[src/rtl/lc3b_fetch_ctrl_if.sv]
// Fetch-side bus bundle: instruction-memory handshake, decode stall/redirect inputs,
// and the IR load outputs.
interface lc3b_fetch_ctrl_if;
    logic        imem_read;
    logic [15:0] imem_address;
    logic [15:0] imem_rdata;
    logic        imem_resp;
    logic        id_stall;
    logic        redirect;
    logic [15:0] redirect_pc;
    logic        ir_load;
    logic [15:0] ir_word;
    logic [15:0] ir_pc;
    logic [15:0] fetch_count;

    modport master (
        output imem_read, imem_address, ir_load, ir_word, ir_pc, fetch_count,
        input  imem_rdata, imem_resp, id_stall, redirect, redirect_pc
    );

    modport slave (
        input  imem_read, imem_address, ir_load, ir_word, ir_pc, fetch_count,
        output imem_rdata, imem_resp, id_stall, redirect, redirect_pc
    );
endinterface

[src/rtl/lc3b_fetch_ctrl.sv]
// LC-3b instruction-fetch sequencer: owns the fetch PC, runs the imem handshake,
// buffers one word across decode stalls and handles redirects in flight.
module lc3b_fetch_ctrl #(
    parameter logic [15:0] RESET_PC = 16'h0000,
    parameter logic [15:0] PC_INC   = 16'd2
) (
    input  logic               clk,
    input  logic               rst_n,
    lc3b_fetch_ctrl_if.master  bus
);
    typedef enum logic {S_REQ, S_HOLD} state_t;

    state_t      state_reg, state_next;
    logic [15:0] pc_reg, pc_next;
    logic [15:0] hold_reg, hold_next;
    logic        redir_pend_reg, redir_pend_next;
    logic [15:0] redir_tgt_reg, redir_tgt_next;
    logic [15:0] count_reg, count_next;
    logic [15:0] pc_inc;

    assign pc_inc = pc_reg + PC_INC;

    always_ff @(posedge clk) begin
        if (!rst_n) begin
            state_reg      <= S_REQ;
            pc_reg         <= RESET_PC;
            hold_reg       <= 16'h0000;
            redir_pend_reg <= 1'b0;
            redir_tgt_reg  <= 16'h0000;
            count_reg      <= 16'h0000;
        end else begin
            state_reg      <= state_next;
            pc_reg         <= pc_next;
            hold_reg       <= hold_next;
            redir_pend_reg <= redir_pend_next;
            redir_tgt_reg  <= redir_tgt_next;
            count_reg      <= count_next;
        end
    end

    always_comb begin
        state_next       = state_reg;
        pc_next          = pc_reg;
        hold_next        = hold_reg;
        redir_pend_next  = redir_pend_reg;
        redir_tgt_next   = redir_tgt_reg;
        count_next       = count_reg;
        bus.imem_read    = 1'b0;
        bus.imem_address = 16'h0000;
        bus.ir_load      = 1'b0;
        bus.ir_word      = 16'h0000;
        bus.ir_pc        = 16'h0000;
        bus.fetch_count  = 16'h0000;

        // Everything is forced quiet while reset is asserted, including any response.
        if (rst_n) begin
            bus.fetch_count = count_reg;
            case (state_reg)
                S_REQ: begin
                    bus.imem_read    = 1'b1;
                    bus.imem_address = pc_reg;
                    if (bus.imem_resp) begin
                        if (bus.redirect) begin
                            pc_next         = bus.redirect_pc;
                            redir_pend_next = 1'b0;
                        end else if (redir_pend_reg) begin
                            pc_next         = redir_tgt_reg;
                            redir_pend_next = 1'b0;
                        end else if (bus.id_stall) begin
                            hold_next  = bus.imem_rdata;
                            state_next = S_HOLD;
                        end else begin
                            bus.ir_load = 1'b1;
                            bus.ir_word = bus.imem_rdata;
                            bus.ir_pc   = pc_inc;
                            pc_next     = pc_inc;
                            count_next  = count_reg + 16'd1;
                        end
                    end else if (bus.redirect) begin
                        // Address must stay stable until the response, so defer the target.
                        redir_pend_next = 1'b1;
                        redir_tgt_next  = bus.redirect_pc;
                    end
                end
                S_HOLD: begin
                    if (bus.redirect) begin
                        hold_next  = 16'h0000;
                        pc_next    = bus.redirect_pc;
                        state_next = S_REQ;
                    end else if (!bus.id_stall) begin
                        bus.ir_load = 1'b1;
                        bus.ir_word = hold_reg;
                        bus.ir_pc   = pc_inc;
                        pc_next     = pc_inc;
                        count_next  = count_reg + 16'd1;
                        state_next  = S_REQ;
                    end
                end
                default: state_next = S_REQ;
            endcase
        end
    end
endmodule

[src/flat_wrapper.sv]
// flat-port wrapper written by rule: the top's interface ports become plain ports
module lc3b_fetch_ctrl_flat 
#(
    parameter logic [15:0] RESET_PC = 16'h0000,
    parameter logic [15:0] PC_INC   = 16'd2
)
  (clk, rst_n, bus_imem_read, bus_imem_address, bus_ir_load, bus_ir_word, bus_ir_pc, bus_fetch_count, bus_imem_rdata, bus_imem_resp, bus_id_stall, bus_redirect, bus_redirect_pc);
  lc3b_fetch_ctrl_if bus_i ();
  input  logic clk;
  input  logic rst_n;
  output wire logic [$bits(bus_i.imem_read)-1:0] bus_imem_read;
  output wire logic [$bits(bus_i.imem_address)-1:0] bus_imem_address;
  output wire logic [$bits(bus_i.ir_load)-1:0] bus_ir_load;
  output wire logic [$bits(bus_i.ir_word)-1:0] bus_ir_word;
  output wire logic [$bits(bus_i.ir_pc)-1:0] bus_ir_pc;
  output wire logic [$bits(bus_i.fetch_count)-1:0] bus_fetch_count;
  input wire logic [$bits(bus_i.imem_rdata)-1:0] bus_imem_rdata;
  input wire logic [$bits(bus_i.imem_resp)-1:0] bus_imem_resp;
  input wire logic [$bits(bus_i.id_stall)-1:0] bus_id_stall;
  input wire logic [$bits(bus_i.redirect)-1:0] bus_redirect;
  input wire logic [$bits(bus_i.redirect_pc)-1:0] bus_redirect_pc;
  assign bus_imem_read = bus_i.imem_read;
  assign bus_imem_address = bus_i.imem_address;
  assign bus_ir_load = bus_i.ir_load;
  assign bus_ir_word = bus_i.ir_word;
  assign bus_ir_pc = bus_i.ir_pc;
  assign bus_fetch_count = bus_i.fetch_count;
  assign bus_i.imem_rdata = bus_imem_rdata;
  assign bus_i.imem_resp = bus_imem_resp;
  assign bus_i.id_stall = bus_id_stall;
  assign bus_i.redirect = bus_redirect;
  assign bus_i.redirect_pc = bus_redirect_pc;
  lc3b_fetch_ctrl #(.RESET_PC(RESET_PC), .PC_INC(PC_INC)) u_core (.clk(clk), .rst_n(rst_n), .bus(bus_i));
endmodule
[config.mk]
export PLATFORM = ihp-sg13g2
export DESIGN_NAME = lc3b_fetch_ctrl_flat
export DESIGN_NICKNAME = d
export VERILOG_FILES = /design/src/rtl/lc3b_fetch_ctrl_if.sv /design/src/rtl/lc3b_fetch_ctrl.sv /design/src/flat_wrapper.sv
export SDC_FILE = /design/constraint.sdc
export NUM_CORES = 1
export LEC_CHECK = 0
export BUFFER_PORTS_ARGS = -buffer_cell sg13g2_buf_2
export CELL_PAD_IN_SITES_DETAIL_PLACEMENT = 1
export CELL_PAD_IN_SITES_GLOBAL_PLACEMENT = 2
export CORE_UTILIZATION = 35
export DETAILED_ROUTE_END_ITERATION = 6
export PLACE_DENSITY = 0.92
export RECOVER_POWER = 50
export SETUP_SLACK_MARGIN = 0.5
export SYNTH_ARGS = -nofsm -noshare
export SYNTH_HDL_FRONTEND = slang
export SYNTH_SLANG_ARGS = --single-unit
[constraint.sdc]
create_clock -name clk -period 1.3 [get_ports clk]
set_input_delay 0.13 -clock clk [delete_from_list [all_inputs] [get_ports clk]]
set_output_delay 0.13 -clock clk [all_outputs]
set_load 0.02 [all_outputs]
==> results.ini <==
[cts]
clk_pin_slew_ns = 0.03
hold_buffers = 0
root_buffer_cell = sg13g2_buf_8
htree_levels = 4
tritoncts_clock_tree = built
cts-root-to-sink-buffers = 2
cts_sinks = 66
insertion_delay_ns = 0.31
clock_buffers_created_by_tritoncts = 17

[critical_path]
worst_setup_path_startpoint = u_core.redir_pend_reg
terminus_of_the_critical_flop_to_flop_path = u_core.pc_reg[7]
critical_path.max_fanout = 6
reg2reg_setup_slack_ns = -0.27
crit_arrival_ns = 1.74
cp.required_ns = 1.47
start_kind = flop
ff2ff_path_depth = 15
timing.setup.critical_path_class = flop to flop
setup.worst_path.end_class = flop
regToRegStartpoint = u_core.redir_pend_reg

[timing]
drv_fanout = 1
holdWs_ns = 0.02244
fmax_ghz = 0.6389
timing.final.crit_share_pct = 120.4
rsz0062_at_grt = true
fin_tns_setup_ns = -6.524
timing.final.max_slew_violations = 0
fin_crit_ns = 1.565
worst_pin_slew_ns = 0.2896
fin_skew_ns = 0.01013
report.final.setup_viol = 60
postLayoutSetupSlackWorst_ns = -0.2652
timing_hold_violations_final = 0
slew-limit-headroom_pct = 88.45

[pwr]
net-switching-power_uw = 1369
worst_ir_drop_vdd_v = 0.005497
power_frac_seq_pct = 44.4
leakage_uw = 0.5802
pwr_density_cell_nw_per_um2 = 490.7
power.combinational.fraction_pct = 13.3
share_clk_of_total_power_pct = 42.3
switching_share_pct = 21.05
p_int_uw = 5135

[finish]
area_delta_synth_final_pct = 67.76
antenna_cells = 0
nets = 899
post_route_cells_drive_above_1_share_pct = 42.17
fillers = 1457
finalCoreUtilization_pct = 60.04

[min_path]
holdCritStartpoint = rst_n
min_to = u_core.pc_reg[10]
hold_path.class = primary input to flop
hold-path-cell-count = 2

[routing]
wirelength_mm = 29.67
detail_route.first_pass.iterations = 5
first_iteration_detailed_routing_drc_count = 397
route.detailed.vias_per_inst = 6.227
post_drt_wl_per_cell_um = 33.91
drt_drc_violations_left = 0
ant_nets = 0
num_vias = 5449

[floorplan]
floorplan.die_area_um2 = 34320
floorplan.tapcells = 0
floorplan.io_pins = 103
num_rows = 39
die_y_um = 185.3
initial_utilization_pct = 35.79
die_width_um = 185.3
floorplan.core_area_um2 = 22080

[grt]
grt_start_max_net_pins = 17
groute.layer.metal3.usage_pct = 14.45
grt-ovfl-total = 0
antenna_found_initial = 0
grt-busiest-layer = Metal2
grt_pass1_wl_mm = 38.25
grtUsagemetal4_pct = 0.2619
metal2_usage_pct = 26.22
total_global_route_track_usage_pct = 9.911
first_global_vias = 5298

[synth]
postSynthAreaPerCell_um2 = 14.69
yosysWarningCount = 1
post_synth_instance_area_um2 = 7902
seq_total_area_yosys_pct = 40.93
synth_seq_cells = 66
synthDistinctLibCells = 34
postSynthCellCount = 538

[placed_design]
place.detailed.hpwl_mm = 16.77
finalWeightedCongestion = 0.4780
dp_worst_setup_slack_ns = 0.02929
port_buffer_count = 102

[run_status]
violations = fanout limit, setup timing
status = finished with violations

[job]
maxCapViolCount = 0

final cells by class:
cell class	instances	area, um^2	share of cell area, %
Clock buffer	18	756.6	5.708
Clock inverter	14	76.20	0.5749
Inverter	33	223.2	1.684
Multi-Input combinational cell	384	4404	33.22
Sequential cell	66	3259	24.58
Tie cell	66	479.0	3.613
Timing Repair Buffer	294	4059	30.62
through the flow:
step           cell area (um^2)  total power, uW  instances
2_1_floorplan              9146             3331        603
3_3_place_gp               9700             3419        735
3_5_place_dp               9700             3438        735
4_1_cts                   12610             6343        836
5_1_grt                   13260             6684        875
6_report                  13260             6504        875
placed cells by master, fill, tap and decap left out, types with 12 or more instances in the layout:
cell             synthesis  final
sg13g2_buf_1            15    107
sg13g2_buf_2            18     87
sg13g2_buf_8            13     81
sg13g2_tiehi             1     66
sg13g2_dfrbpq_1         66     52
sg13g2_nor2_2            2     50
sg13g2_inv_1            33     39
sg13g2_a22oi_1          36     36
sg13g2_nand3_1          30     30
sg13g2_nor2_1           76     28
sg13g2_buf_16            0     26
sg13g2_xnor2_1          24     24
sg13g2_a21oi_2           0     24
sg13g2_nand2_2           0     20
sg13g2_nor3_2            4     18
sg13g2_o21ai_1          16     16
sg13g2_a21oi_1          39     15
sg13g2_and2_1           26     14
sg13g2_nand2_1          34     14
sg13g2_dfrbpq_2          0     14
sg13g2_and2_2            0     12
sg13g2_a221oi_1         12     12
worst max-delay path, stage by stage, from the launching register on:
cell	delay, ns
sg13g2_dfrbpq_2	0.21
sg13g2_nor2b_2	0.14
sg13g2_nor2_2	0.07
sg13g2_buf_1	0.08
sg13g2_buf_1	0.07
sg13g2_buf_2	0.07
sg13g2_buf_2	0.07
sg13g2_buf_2	0.07
sg13g2_buf_2	0.07
sg13g2_buf_1	0.07
sg13g2_buf_1	0.08
sg13g2_buf_2	0.08
sg13g2_buf_8	0.08
sg13g2_o21ai_1	0.07
sg13g2_a21oi_1	0.11
sg13g2_nor3_2	0.09
repair_timing:
action                     CTS  global route
pin swaps                   69            47
setup buffers               69            39
gates resized for setup    209            62
setup endpoints to repair  131           132
layer usage:
metal | up-vias | routed length, um
Metal5 | - | 75
Metal4 | 11 | 2031
Metal3 | 275 | 11620
Metal2 | 2677 | 15940
Metal1 | 2486 | -
synthesized netlist by cell type (all sizes together):
| library cell | count | area, um^2 |
|---|---|---|
| nor3 | 21 | 219.5 |
| nand3b | 3 | 38.10 |
| and2 | 26 | 235.9 |
| xor2 | 5 | 72.58 |
| nor4 | 12 | 152.4 |
| nor2 | 78 | 573.4 |
| o21ai | 16 | 145.2 |
| tiehi | 1 | 7.258 |
| nand2 | 34 | 246.8 |
| and3 | 4 | 50.80 |
| a21oi | 39 | 353.8 |
| xnor2 | 24 | 348.4 |
| or3 | 1 | 14.52 |
| or4 | 2 | 29.03 |
| and4 | 3 | 43.55 |
| a22oi | 36 | 390.5 |
| nand2b | 6 | 54.43 |
| nand3 | 30 | 272.2 |
| inv | 33 | 179.6 |
| a21o | 3 | 38.10 |
| mux2 | 6 | 108.9 |
| nand4 | 6 | 65.32 |
| buf | 54 | 694.9 |
| or2 | 6 | 54.43 |
| nor2b | 11 | 103.4 |
| dfrbpq | 66 | 3233 |
| a221oi | 12 | 174.2 |
cell families (layout without fill, tap and decap cells):
group | Yosys count | count (layout) | share of synthesized area [%]
compound gates | 106 | 106 | 13.95
xor+xnor | 29 | 29 | 5.328
buf+inv | 87 | 359 | 11.07
flops | 66 | 66 | 40.93
mux | 6 | 6 | 1.378
other cells | 1 | 66 | 0.09186
simple gates | 243 | 243 | 27.26
worst max path at each step:
| stage | to | depth (start not counted) |
|---|---|---|
| 2_1_floorplan | u_core.pc_reg[15] | 8 |
| 3_3_place_gp | bus_ir_pc[15] | 8 |
| 3_5_place_dp | u_core.pc_reg[15] | 6 |
| 4_1_cts | bus_ir_pc[13] | 7 |
| 5_1_grt | u_core.pc_reg[1] | 15 |
| 6_report | u_core.pc_reg[7] | 15 |
power groups by stage:
stage / clock, uW / combinational (uW) / sequential, uW
floorplan: 0 / 439 / 2890
global placement: 0 / 519 / 2900
detailed placement: 0 / 535 / 2900
CTS: 2720 / 734 / 2880
global route: 2870 / 918 / 2890
finish: 2750 / 862 / 2890
Note: power is estimated with default switching activity, not from simulation.
